### config.mk
export PLATFORM = asap7
export DESIGN_NAME = ex_flag_stage
export DESIGN_NICKNAME = d
export VERILOG_FILES = /design/src/rtl/wisc_pkg.sv /design/src/rtl/br_cond_eval.sv /design/src/rtl/ex_flag_stage.sv
export SDC_FILE = /design/constraint.sdc
export NUM_CORES = 1
export LEC_CHECK = 0
export BUFFER_PORTS_ARGS = -buffer_cell BUFx2_ASAP7_75t_R
export CAP_MARGIN = 20
export CORE_MARGIN = 1
export CORE_UTILIZATION = 44
export CORNER = BC
export CTS_BUF_LIST = BUFx4_ASAP7_75t_R BUFx8_ASAP7_75t_R
export DETAILED_ROUTE_END_ITERATION = 8
export GPL_TIMING_DRIVEN = 0
export PLACE_DENSITY = 0.78
export SETUP_SLACK_MARGIN = 30.0
export SLEW_MARGIN = 25
export SYNTH_ARGS = -nofsm -noshare
export SYNTH_HDL_FRONTEND = slang
export SYNTH_SLANG_ARGS = --single-unit
### constraint.sdc
# times in ps, capacitances in fF
create_clock -name clk -period 130 [get_ports clk]
set_input_delay 13 -clock clk [delete_from_list [all_inputs] [get_ports clk]]
set_output_delay 13 -clock clk [all_outputs]
set_load 5 [all_outputs]
### src/rtl/wisc_pkg.sv
// Shared opcode and branch-condition constants for the EX/MEM boundary logic.
// Also classifies which flags each opcode is allowed to write.
package wisc_pkg;

  localparam int DATA_W = 16;
  localparam int OP_W   = 4;

  typedef enum logic [3:0] {
    OP_ADD    = 4'b0000,
    OP_SUB    = 4'b0001,
    OP_XOR    = 4'b0010,
    OP_RED    = 4'b0011,
    OP_SLL    = 4'b0100,
    OP_SRA    = 4'b0101,
    OP_ROR    = 4'b0110,
    OP_PADDSB = 4'b0111
  } op_e;

  typedef enum logic [2:0] {
    BR_NE = 3'b000,
    BR_EQ = 3'b001,
    BR_GT = 3'b010,
    BR_LT = 3'b011,
    BR_GE = 3'b100,
    BR_LE = 3'b101,
    BR_OV = 3'b110,
    BR_UN = 3'b111
  } br_cond_e;

  typedef enum logic [1:0] {
    FLAGS_NONE = 2'b00,
    FLAGS_Z    = 2'b01,
    FLAGS_ZNV  = 2'b10
  } flag_upd_e;

  // Arithmetic ops own all three flags; logic/shift ops only touch Z.
  function automatic flag_upd_e flag_update(input logic [3:0] op);
    flag_upd_e upd;
    case (op)
      OP_ADD, OP_SUB:                 upd = FLAGS_ZNV;
      OP_XOR, OP_SLL, OP_SRA, OP_ROR: upd = FLAGS_Z;
      default:                        upd = FLAGS_NONE;
    endcase
    return upd;
  endfunction

endpackage

### src/rtl/br_cond_eval.sv
// Combinational branch-condition decode against the registered Z/N/V flags.
// No bypass from the EX stage: only committed flags are looked at.
module br_cond_eval
  import wisc_pkg::*;
(
  input  logic [2:0] cond,
  input  logic       flag_z,
  input  logic       flag_n,
  input  logic       flag_v,
  output logic       taken
);

  always_comb begin
    taken = 1'b0;
    case (br_cond_e'(cond))
      BR_NE:   taken = ~flag_z;
      BR_EQ:   taken = flag_z;
      BR_GT:   taken = ~flag_z & ~flag_n;
      BR_LT:   taken = flag_n;
      BR_GE:   taken = flag_z | (~flag_z & ~flag_n);
      BR_LE:   taken = flag_n | flag_z;
      BR_OV:   taken = flag_v;
      BR_UN:   taken = 1'b1;
      default: taken = 1'b0;
    endcase
  end

endmodule

### src/rtl/ex_flag_stage.sv
// EX/MEM pipeline register plus Z/N/V flag register fed by the saturating add/sub unit.
// Branch condition is evaluated combinationally from the registered flags.
module ex_flag_stage
  import wisc_pkg::*;
#(
  parameter int WIDTH = DATA_W,
  parameter int OPW   = OP_W
) (
  input  logic             clk,
  input  logic             rst_n,
  input  logic             ex_valid,
  input  logic [OPW-1:0]   ex_op,
  input  logic [WIDTH-1:0] ex_sum,
  input  logic             ex_ovfl,
  input  logic             stall,
  input  logic             flush,
  output logic             mem_valid,
  output logic [WIDTH-1:0] mem_result,
  output logic             flag_z,
  output logic             flag_n,
  output logic             flag_v,
  input  logic [2:0]       br_cond,
  output logic             br_taken
);

  logic             mem_valid_reg;
  logic [WIDTH-1:0] mem_result_reg;
  logic             flag_z_reg, flag_n_reg, flag_v_reg;
  logic             flag_z_next, flag_n_next, flag_v_next;
  logic             capture;

  assign capture = ex_valid & ~stall & ~flush;

  always_comb begin
    flag_z_next = flag_z_reg;
    flag_n_next = flag_n_reg;
    flag_v_next = flag_v_reg;
    if (capture) begin
      case (flag_update(ex_op))
        FLAGS_ZNV: begin
          flag_z_next = (ex_sum == '0);
          flag_n_next = ex_sum[WIDTH-1];
          flag_v_next = ex_ovfl;
        end
        FLAGS_Z: flag_z_next = (ex_sum == '0);
        default: ;
      endcase
    end
  end

  // Flush outranks stall: a squashed slot must not reach MEM even while stalled.
  always_ff @(posedge clk or negedge rst_n) begin
    if (!rst_n) begin
      mem_valid_reg  <= 1'b0;
      mem_result_reg <= '0;
      flag_z_reg     <= 1'b0;
      flag_n_reg     <= 1'b0;
      flag_v_reg     <= 1'b0;
    end else begin
      if (flush) begin
        mem_valid_reg <= 1'b0;
      end else if (!stall) begin
        mem_valid_reg <= ex_valid;
        if (ex_valid) mem_result_reg <= ex_sum;
      end
      flag_z_reg <= flag_z_next;
      flag_n_reg <= flag_n_next;
      flag_v_reg <= flag_v_next;
    end
  end

  assign mem_valid  = mem_valid_reg;
  assign mem_result = mem_result_reg;
  assign flag_z     = flag_z_reg;
  assign flag_n     = flag_n_reg;
  assign flag_v     = flag_v_reg;

  br_cond_eval u_br_cond_eval (
    .cond   (br_cond),
    .flag_z (flag_z_reg),
    .flag_n (flag_n_reg),
    .flag_v (flag_v_reg),
    .taken  (br_taken)
  );

endmodule

==> impl_metrics.csv, run 1 <==
group,metric,value,unit
outcome,status,"complete, but fails checks",
outcome,violations,"negative setup slack",
setup_path,worstPathRequired,117,ps
routing,wl,475,um
setup_path,criticalPathCategory,"flip-flop to primary output",
routing,wl_m2,130,um
routing,top_layer,"M5",
sta,worst_pin_slew,64.6,ps
routing,drt_iter0_markers,19,
place,place_hpwl,257,um
floorplanning,die-area,60.6,sq um
power_and_ir_drop,power_leakage,0.0157,uW
setup_path,path_max_fanout,3,
final_layout,layout_common_cells,"64 x BUFx2, 48 x BUFx3, 21 x NAND2x1",
routing,drc,0,
routing,m4_wirelength,49,um
final_layout,fin_util,83.1,%
routing,via_per_inst,5.37,
setup_path,path_delay_family,"flip-flops",
sta,slew_violations,0,
routing,firstDrtPassIters,2,
final_layout,regArea,7.58,sq um
sta,period_share,147,%
routing,route.m3.wl,271,um
cts,clockRootBuffer,"BUFx4",
cts,cts_buffers,3,
synthesis,yosys.area_share.simple,23.6,%
synthesis,syn_inst,109,
setup_path,cp-start-kind,"flip-flop",
final_layout,fin_nets,278,
global_routing,grt_pass1_vias,1515,
sta,rsz0062_at_grt,"true",
setup_path,critPathMaxStageDelay,48,ps
cts,cts_tree,"built",
final_layout,multiInputGateArea,5.76,sq um
final_layout,nFillCells,133,
floorplanning,fp.coreArea,32.5,sq um
synthesis,ys_ff_latch,20,
synthesis,syn_area,14.7,sq um
final_layout,largest_reg_flops,16,
setup_path,cp.buffers_inverters,2,
synthesis,yosysSeqAreaShare,51.5,%
floorplanning,io_pins,50,
final_layout,mostFrequentLayoutCell,"BUFx2",
floorplanning,die_w,7.79,um
routing,vias,1557,
cts,clk_latency,39,ps
sta,worst_slack,-61.1,ps
setup_path,worst_setup_path_end_kind,"primary output",
final_layout,fin_cells,290,
power_and_ir_drop,vdd_drop_max,22.6,mV
place,io_buffers,49,
place,dp_cells,219,
floorplanning,rows,21,
global_routing,grt_first_pass_wirelength,656,um
power_and_ir_drop,power_density,29500,nW/um^2
sta,setup_viol,4,
flow_run,cap_violations,0,
setup_path,crit_chain,"BUFx3 > OR4x1 > AND4x1 > OA211x2 > BUFx6f",
synthesis,yosys_warnings,1,
cts,htree_levels,1,
sta,max_freq,5230,MHz
worst_hold_path,min_path_type,"input pin to flip-flop",
routing,routedWlPerCell,1.64,um
cts,cts_num_sinks,20,
place,place.gp.congestion,0.518,
sta,hold_viol_final,0,
cts,path_clk_slew,19,ps
sta,relSlewSlack,79.8,%
setup_path,cp_slowest_cell,"DFFASRHQNx1",
final_layout,syn2layout_area_growth,83.1,%
final_layout,drive_above_1_share,60.9,%
sta,fin_crit,191,ps
global_routing,grt_max_degree,21,
floorplanning,die_y,7.79,um
global_routing,grt.overflow.total,0,
synthesis,ys_types,18,
sta,fin_worst_skew,0,ps
global_routing,grtUsageTotal,8.72,%
synthesis,synth_xor_area_share,0,%
final_layout,insertedDiodeCount,0,
synthesis,synth_comb_area_leader,"simple AND/OR/NAND/NOR gates",
routing,ant_nets,0,
synthesis,synth-adder-area-share,0.891,%
cts,clockBufferDepth,2,
synthesis,synth_compound_area_share,14.6,%
setup_path,critPathArrivalTime,178,ps
floorplanning,start_util,45.4,%
synthesis,syn_area_per_cell,0.135,sq um
## metrics by stage
step	setup WS (ps)	power [uW]	setup TNS [ps]	hold slack, ps	cell area, sq um
floorplan	-22.3	447	-22.3	-3.90	15.8
global placement	-24.7	526	-25.4	22.2	20.6
detailed placement	-26.4	530	-28.2	22.3	20.6
CTS	-58.7	751	-66.6	0.0782	25.6
global route	-64.6	814	-94.4	-0.501	27.0
finish	-61.1	796	-82.6	0.0857	27.0
## Yosys cell counts
cell | n | area [sq um]
INVx1 | 24 | 1.05
NAND2x1 | 21 | 1.84
DFFASRHQNx1 | 20 | 7.58
OA21x2 | 19 | 1.94
OR4x1 | 7 | 0.714
OR3x1 | 5 | 0.437
BUFx3 | 2 | 0.175
AND3x1 | 1 | 0.0875
AND4x1 | 1 | 0.102
AO21x1 | 1 | 0.0875
BUFx2 | 1 | 0.0729
INVx2 | 1 | 0.0583
MAJx2 | 1 | 0.131
NOR2x1 | 1 | 0.0875
OA211x2 | 1 | 0.117
OR2x2 | 1 | 0.0875
OR5x1 | 1 | 0.117
TIEHIx1 | 1 | 0.0437
## per-layer routing
metal	vias up	GRT usage, %
M4	34	2.87
M6	0	0
M5	0	2.91
M1	603	-
M7	-	0
M2	787	15.3
M3	133	21.1
## kinds of logic (layout without fill, tap and decap cells)
kind of cell,Yosys count,count (layout)
compound gates,21,21
buf+inv,28,148
simple gates,38,38
fa+ha+maj,1,1
flops,20,20
other cells,1,20
## power by group
| group | leakage, uW | internal (uW) | switching, uW | total (uW) |
|---|---|---|---|---|
| registers | 0.00244 | 248 | 22.5 | 270 |
| clock network | 0.000277 | 59.7 | 79.5 | 139 |
| logic | 0.0130 | 210 | 176 | 386 |
## timing repair
item | in CTS | in global routing
hold endpoints to repair | 39 | 3
setup buffers | 20 | 12
pin swaps | 1 | 7
hold buffers | 32 | 3
gates resized for setup | 29 | 4
setup endpoints to repair | 21 | 30
## worst reg2reg max path, delay by kind of cell (launching register included)
kind | cells | stage delay (ps)
flops | 1 | 45
simple gates | 2 | 13
buf+inv | 3 | 36
compound gates | 1 | 14
## cell type report
type	count	share of cell area, %
Clock inverter	1	0.270
Clock buffer	3	1.14
Multi-Input combinational cell	60	21.4
Inverter	25	4.65
Sequential cell	20	28.1
Buffer	3	1.35
Tap cell	42	4.54
Tie cell	20	3.24
Timing Repair Buffer	116	35.3
## worst paths after layout
kind	start	to	slack, ps	cells after the start
max	flag_n	br_taken	-61	5
min	ex_sum[11]	mem_result[11]	0.09	3
max reg2reg	mem_valid	mem_valid	11	6
min reg2reg	mem_result[3]	mem_result[3]	59	3
max in group asynchronous	rst_n	mem_valid	113	3
min in group asynchronous	rst_n	mem_result[6]	2	3
No activity file was read; power rests on OpenSTA's default activity.
==> run 2: changes to the inputs <==
--- a/config.mk
+++ b/config.mk
@@ -5,15 +5,14 @@
 export SDC_FILE = /design/constraint.sdc
 export NUM_CORES = 1
 export LEC_CHECK = 0
-export BUFFER_PORTS_ARGS = -buffer_cell BUFx2_ASAP7_75t_R
 export CAP_MARGIN = 20
 export CORE_MARGIN = 1
 export CORE_UTILIZATION = 44
 export CORNER = BC
 export CTS_BUF_LIST = BUFx4_ASAP7_75t_R BUFx8_ASAP7_75t_R
 export DETAILED_ROUTE_END_ITERATION = 8
+export DONT_BUFFER_PORTS = 1
 export GPL_TIMING_DRIVEN = 0
-export PLACE_DENSITY = 0.78
 export SETUP_SLACK_MARGIN = 30.0
 export SLEW_MARGIN = 25
 export SYNTH_ARGS = -nofsm -noshare
==> constraint.sdc (replaced) <==
# times in ps, capacitances in fF
create_clock -name clk -period 231 [get_ports clk]
set_input_delay 23.1 -clock clk [delete_from_list [all_inputs] [get_ports clk]]
set_output_delay 23.1 -clock clk [all_outputs]
set_load 5 [all_outputs]
==> run 2 against run 1 <==
  * The flow now finishes without violations
  * Core utilization is 21 points lower
  * Global-route usage is 1.8 points lower
  * First-iteration DRC count is 47% higher
  * Combinational power is 65% lower
  * Critical path depth is 1 lower
  * Clock power is 45% lower
  * Non-clock buffer count is 74 lower
  * Register-to-register slack better by 100 ps
  * Via count is 25% lower
  * Worst hold slack better by 1.1 ps
  * Sequential cell count stayed put
  * Sequential share of layout area is 9.3 points higher
==> impl_metrics.csv, run 2 (synthesized netlist as in run 1, its figures left out) <==
group,metric,value,unit
outcome,status,"complete, no violations",
final_layout,multiInputGateArea,5.74,sq um
setup_path,worst_setup_path_end_kind,"primary output",
cts,path_clk_slew,17,ps
setup_path,path_delay_family,"flip-flops",
floorplanning,start_util,45.4,%
sta,hold_viol_final,0,
routing,via_per_inst,5.42,
place,place_ws,63.9,ps
final_layout,mostFrequentLayoutCell,"BUFx2",
power_and_ir_drop,power_leakage,0.00998,uW
worst_hold_path,min_path_type,"input pin to flip-flop",
setup_path,ff2ff_path_depth,5,
power_and_ir_drop,pwr-share-seq,42.5,%
sta,period_share,86.2,%
routing,drt_iter0_markers,28,
worst_hold_path,min_path_cells,3,
final_layout,largest_reg_flops,16,
final_layout,layout_common_cells,"42 x BUFx2, 23 x INVx1, 21 x NAND2x1",
cts,cts_num_sinks,20,
final_layout,final_area,20.3,sq um
final_layout,fin_nets,204,
cts,clk_latency,39,ps
routing,wl,306,um
global_routing,grt_pass1_vias,1254,
power_and_ir_drop,combPwrFrac,36.7,%
routing,vias,1170,
place,postPlaceCellArea,16.8,sq um
setup_path,cp.buffers_inverters,1,
floorplanning,die_w,7.79,um
cts,cts_buffers,3,
cts,clockBufferDepth,2,
place,place.gp.congestion,0.518,
sta,worst_slack,32.0,ps
flow_run,cap_violations,0,
power_and_ir_drop,netSwitchingPower,131,uW
setup_path,critPathArrivalTime,176,ps
place,io_buffers,0,
global_routing,grt_max_degree,21,
final_layout,regArea,7.58,sq um
power_and_ir_drop,pwr-share-clk,20.8,%
setup_path,crit_chain,"INVx2 > MAJx2 > OR3x1 > OA211x2",
sta,worst_pin_slew,63.3,ps
sta,slew_violations,0,
routing,firstDrtPassIters,3,
place,place_hpwl,224,um
sta,max_freq,5020,MHz
final_layout,syn2layout_area_growth,37.5,%
setup_path,worstPathRequired,208,ps
setup_path,cp-start-kind,"flip-flop",
power_and_ir_drop,p_int,234,uW
final_layout,insertedDiodeCount,0,
routing,ant_nets,0,
setup_path,critPathMaxStageDelay,47,ps
global_routing,grt_first_pass_wirelength,531,um
final_layout,drive_above_1_share,42.0,%
routing,routedWlPerCell,1.42,um
floorplanning,io_pins,50,
power_and_ir_drop,power_density,18000,nW/um^2
global_routing,grtUsageTotal,6.94,%
floorplanning,die_y,7.79,um
routing,drc,0,
cts,htree_levels,1,
final_layout,nFillCells,173,
floorplanning,die-area,60.6,sq um
cts,cts_tree,"built",
power_and_ir_drop,switching_share,35.9,%
floorplanning,fp.coreArea,32.5,sq um
sta,relSlewSlack,80.2,%
setup_path,criticalPathCategory,"flip-flop to primary output",
sta,fin_worst_skew,0,ps
cts,clockRootBuffer,"BUFx4",
sta,setup_viol,0,
setup_path,path_max_fanout,3,
sta,fin_crit,199,ps
global_routing,grt.overflow.total,0,
sta,finalSetupTns,0,ps
sta,rsz0062_at_grt,"true",
setup_path,crit_cells,4,
power_and_ir_drop,vdd_drop_max,10.5,mV
floorplanning,rows,21,
setup_path,cp_slowest_cell,"DFFASRHQNx1",
[run 2: cell count changes in the layout (fill, tap and decap cells not counted), sizes merged]
cell and delta:
BUF -74
[run 2: tightest hold or removal path: cells and delay by family]
family	cells	cell delay (ps)
simple gates	3	30
[run 2: layout make-up]
type | count | share of cell area (%)
flip-flops and latches | 20 | 37.4
multi-input cells | 60 | 28.4
repair buffers | 42 | 15.2
well taps | 42 | 6.05
inverters | 25 | 5.54
tie cells | 20 | 4.32
clock buffers | 3 | 1.51
plain buffers | 3 | 1.22
clock inverters | 1 | 0.360
[run 2: through the flow]
stage	power (uW)	std cells	hold slack (ps)	utilization (%)
finish	364	216	1.23	62.4
global route	377	216	0.700	62.4
detailed placement	257	170	6.50	51.7
global placement	257	170	6.59	51.7
CTS	366	215	0.578	62.2
floorplan	251	128	6.20	-
[run 2: metal layers]
layer	global-route usage (%)	routed length [um]	up-vias
M2	14.1	101	586
M6	0	0	0
M5	2.33	18	0
M3	13.6	139	100
M1	-	-	455
M7	0	0	-
M4	4.20	46	29
[run 2: final timing paths]
path                                     start              to  slack, ps
worst max-delay path                    flag_n        br_taken         32
worst min-delay path                ex_sum[15]          flag_z          1
worst max register to register       mem_valid       mem_valid        115
worst min register to register  mem_result[15]  mem_result[15]         48
max in group asynchronous                rst_n          flag_v        216
min in group asynchronous                rst_n   mem_result[2]          2
[run 2: power by group through the flow]
| stage | Sequential, uW | Clock [uW] | Combinational, uW |
|---|---|---|---|
| after floorplan | 157 | 0 | 93.8 |
| after global placement | 158 | 0 | 98.3 |
| after detailed placement | 159 | 0 | 98.7 |
| after CTS | 155 | 77.5 | 133 |
| after global routing | 156 | 81.7 | 139 |
| final | 155 | 75.9 | 134 |
[run 2: timing repair]
action                                  in CTS  in global routing
endpoints found under the setup margin       1                  1
endpoints found under the hold margin       40                  1
hold buffers                                40                  1
gates resized for setup                      1                  0
setup buffers                                1                  0
==> run 3: changes to the inputs <==
--- a/config.mk
+++ b/config.mk
@@ -6,13 +6,16 @@
 export NUM_CORES = 1
 export LEC_CHECK = 0
 export CAP_MARGIN = 20
+export CELL_PAD_IN_SITES_DETAIL_PLACEMENT = 1
+export CELL_PAD_IN_SITES_GLOBAL_PLACEMENT = 2
 export CORE_MARGIN = 1
-export CORE_UTILIZATION = 44
+export CORE_UTILIZATION = 41
 export CORNER = BC
 export CTS_BUF_LIST = BUFx4_ASAP7_75t_R BUFx8_ASAP7_75t_R
 export DETAILED_ROUTE_END_ITERATION = 8
 export DONT_BUFFER_PORTS = 1
 export GPL_TIMING_DRIVEN = 0
+export PLACE_DENSITY_LB_ADDON = 0.1
 export SETUP_SLACK_MARGIN = 30.0
 export SLEW_MARGIN = 25
 export SYNTH_ARGS = -nofsm -noshare
==> run 3 against run 2 <==
  * Critical endpoint unchanged
  * First-iteration DRC count is 57% lower
  * Sequential power is essentially flat
  * Critical path type unchanged
  * Clock skew is the same
  * Largest cell class unchanged
  * Sequential cell count stayed put
  * Maximum frequency grew 0.51%
==> impl_metrics.csv, run 3 (synthesized netlist as in run 1, its figures left out) <==
group,metric,value,unit
floorplanning,rows,21,
setup_path,regToRegStartpoint,"mem_valid",
routing,via_per_inst,5.59,
sta,relSlewSlack,79.2,%
routing,drt_iter0_markers,12,
cts,cts_num_sinks,20,
setup_path,criticalPathCategory,"flip-flop to primary output",
place,postPlaceCellArea,16.8,sq um
place,dp_cells,170,
routing,routedWlPerCell,1.62,um
setup_path,worst_setup_path_end_kind,"primary output",
routing,drc,0,
routing,firstDrtPassIters,3,
place,io_buffers,0,
cts,cts_buffers,3,
sta,fin_worst_skew,0,ps
cts,clockRootBuffer,"BUFx4",
final_layout,drive_above_1_share,40.9,%
flow_run,cap_violations,0,
floorplanning,die_y,7.99,um
setup_path,crit_chain,"INVx2 > MAJx2 > OR3x1 > OA211x2",
setup_path,regToRegEndpoint,"mem_valid",
setup_path,ff2ff_path_depth,5,
cts,clk_latency,37,ps
power_and_ir_drop,pwr-share-seq,43.5,%
final_layout,insertedDiodeCount,0,
final_layout,layout_common_cells,"40 x BUFx2, 23 x INVx1, 21 x NAND2x1",
power_and_ir_drop,switching_share,35.4,%
global_routing,grt.overflow.total,0,
global_routing,grt_pass1_vias,1264,
final_layout,fin_cells,213,
routing,vias,1190,
cts,path_clk_slew,15,ps
sta,hold_viol_final,0,
global_routing,grt_max_degree,21,
global_routing,grt_first_pass_wirelength,563,um
power_and_ir_drop,netSwitchingPower,127,uW
floorplanning,die-area,63.9,sq um
final_layout,largest_reg_flops,16,
place,place_ws,61.7,ps
power_and_ir_drop,power_density,17800,nW/um^2
final_layout,syn2layout_area_growth,36.0,%
setup_path,reg2reg_slack,112,ps
sta,worst_pin_slew,66.4,ps
sta,whs,0.674,ps
power_and_ir_drop,pwr-share-clk,19.2,%
place,place_hpwl,247,um
final_layout,fin_nets,202,
global_routing,grtUsageTotal,6.85,%
sta,period_share,85.7,%
cts,clockBufferDepth,2,
worst_hold_path,whs_endpoint,"flag_z",
setup_path,worstPathRequired,208,ps
sta,slew_violations,0,
setup_path,critPathMaxStageDelay,46,ps
power_and_ir_drop,vdd_drop_max,4.61,mV
sta,max_freq,5050,MHz
sta,rsz0062_at_grt,"true",
power_and_ir_drop,combPwrFrac,37.3,%
cts,htree_levels,1,
power_and_ir_drop,p_int,231,uW
outcome,status,"complete, no violations",
floorplanning,io_pins,50,
routing,wl,344,um
worst_hold_path,min_path_cells,3,
setup_path,cp-start-kind,"flip-flop",
cts,cts_tree,"built",
sta,finalSetupTns,0,ps
floorplanning,die_w,7.99,um
sta,setup_viol,0,
sta,fin_crit,198,ps
setup_path,worstSetupStartpoint,"flag_n",
worst_hold_path,min_path_type,"input pin to flip-flop",
setup_path,cp_slowest_cell,"DFFASRHQNx1",
floorplanning,start_util,43.7,%
place,place.gp.congestion,0.510,
setup_path,critPathArrivalTime,175,ps
final_layout,mostFrequentLayoutCell,"BUFx2",
final_layout,final_area,20.0,sq um
floorplanning,fp.coreArea,33.7,sq um
power_and_ir_drop,power_leakage,0.00984,uW
setup_path,path_max_fanout,3,
routing,ant_nets,0,
worst_hold_path,hold_path_startpoint,"stall",
sta,worst_slack,33.0,ps
==> run 3: cell types whose count changed in the layout (fill, tap and decap cells not counted), sizes merged <==
cell	change
INV	-1
BUF	-2
==> run 3: how the worst max path moves through the flow <==
stage | endpoint | slack [ps] | cells after the start
6_report | br_taken | 33 | 4
5_1_grt | br_taken | 28 | 4
4_1_cts | br_taken | 32 | 4
3_5_place_dp | br_taken | 62 | 4
3_3_place_gp | br_taken | 65 | 4
2_1_floorplan | br_taken | 69 | 4
==> run 3: timing repair <==
item                       4_1_cts  5_1_grt
setup endpoints to repair        1        1
gates resized for setup          1        0
hold buffers                    39        0
setup buffers                    1        0
hold endpoints to repair        40        0
==> run 3: power groups by stage <==
stage / clock [uW] / combinational (uW) / sequential [uW]
2_1_floorplan: 0 / 93.8 / 157
3_3_place_gp: 0 / 98.4 / 158
3_5_place_dp: 0 / 99.1 / 159
4_1_cts: 70.6 / 133 / 155
5_1_grt: 73.7 / 139 / 157
6_report: 68.8 / 133 / 155
==> run 3: through the flow <==
step                      power, uW  util [%]
final                           357      59.5
after global routing            369      59.5
after CTS                       359      59.5
after detailed placement        258      49.8
after global placement          257      49.8
after floorplan                 251         -
==> run 3: layer usage <==
layer / track usage (%) / vias up / routed length (um)
M7: 0 / - / 0
M2: 12.6 / 620 / 113
M6: 0 / 0 / 0
M5: 3.95 / 0 / 28
M3: 13.7 / 91 / 161
M1: - / 450 / -
M4: 3.71 / 29 / 41
==> run 3: cell type report <==
type                            count  area, sq um
Buffer                              3        0.248
Clock buffer                        3        0.306
Tie cell                           20        0.875
Multi-Input combinational cell     60         5.74
Fill cell                         284         13.6
Sequential cell                    20         7.58
Inverter                           25         1.12
Timing Repair Buffer               40         2.93
Tap cell                           42         1.22
==> run 3: worst max-delay path: cells and delay by family, from the launching register on <==
family	cells	cell delay, ps
adder cells (fa/ha/maj)	1	23
AND/OR/NAND/NOR	1	19
AO/OA/AOI/OAI	1	33
flip-flops	1	46
buffers and inverters	1	16
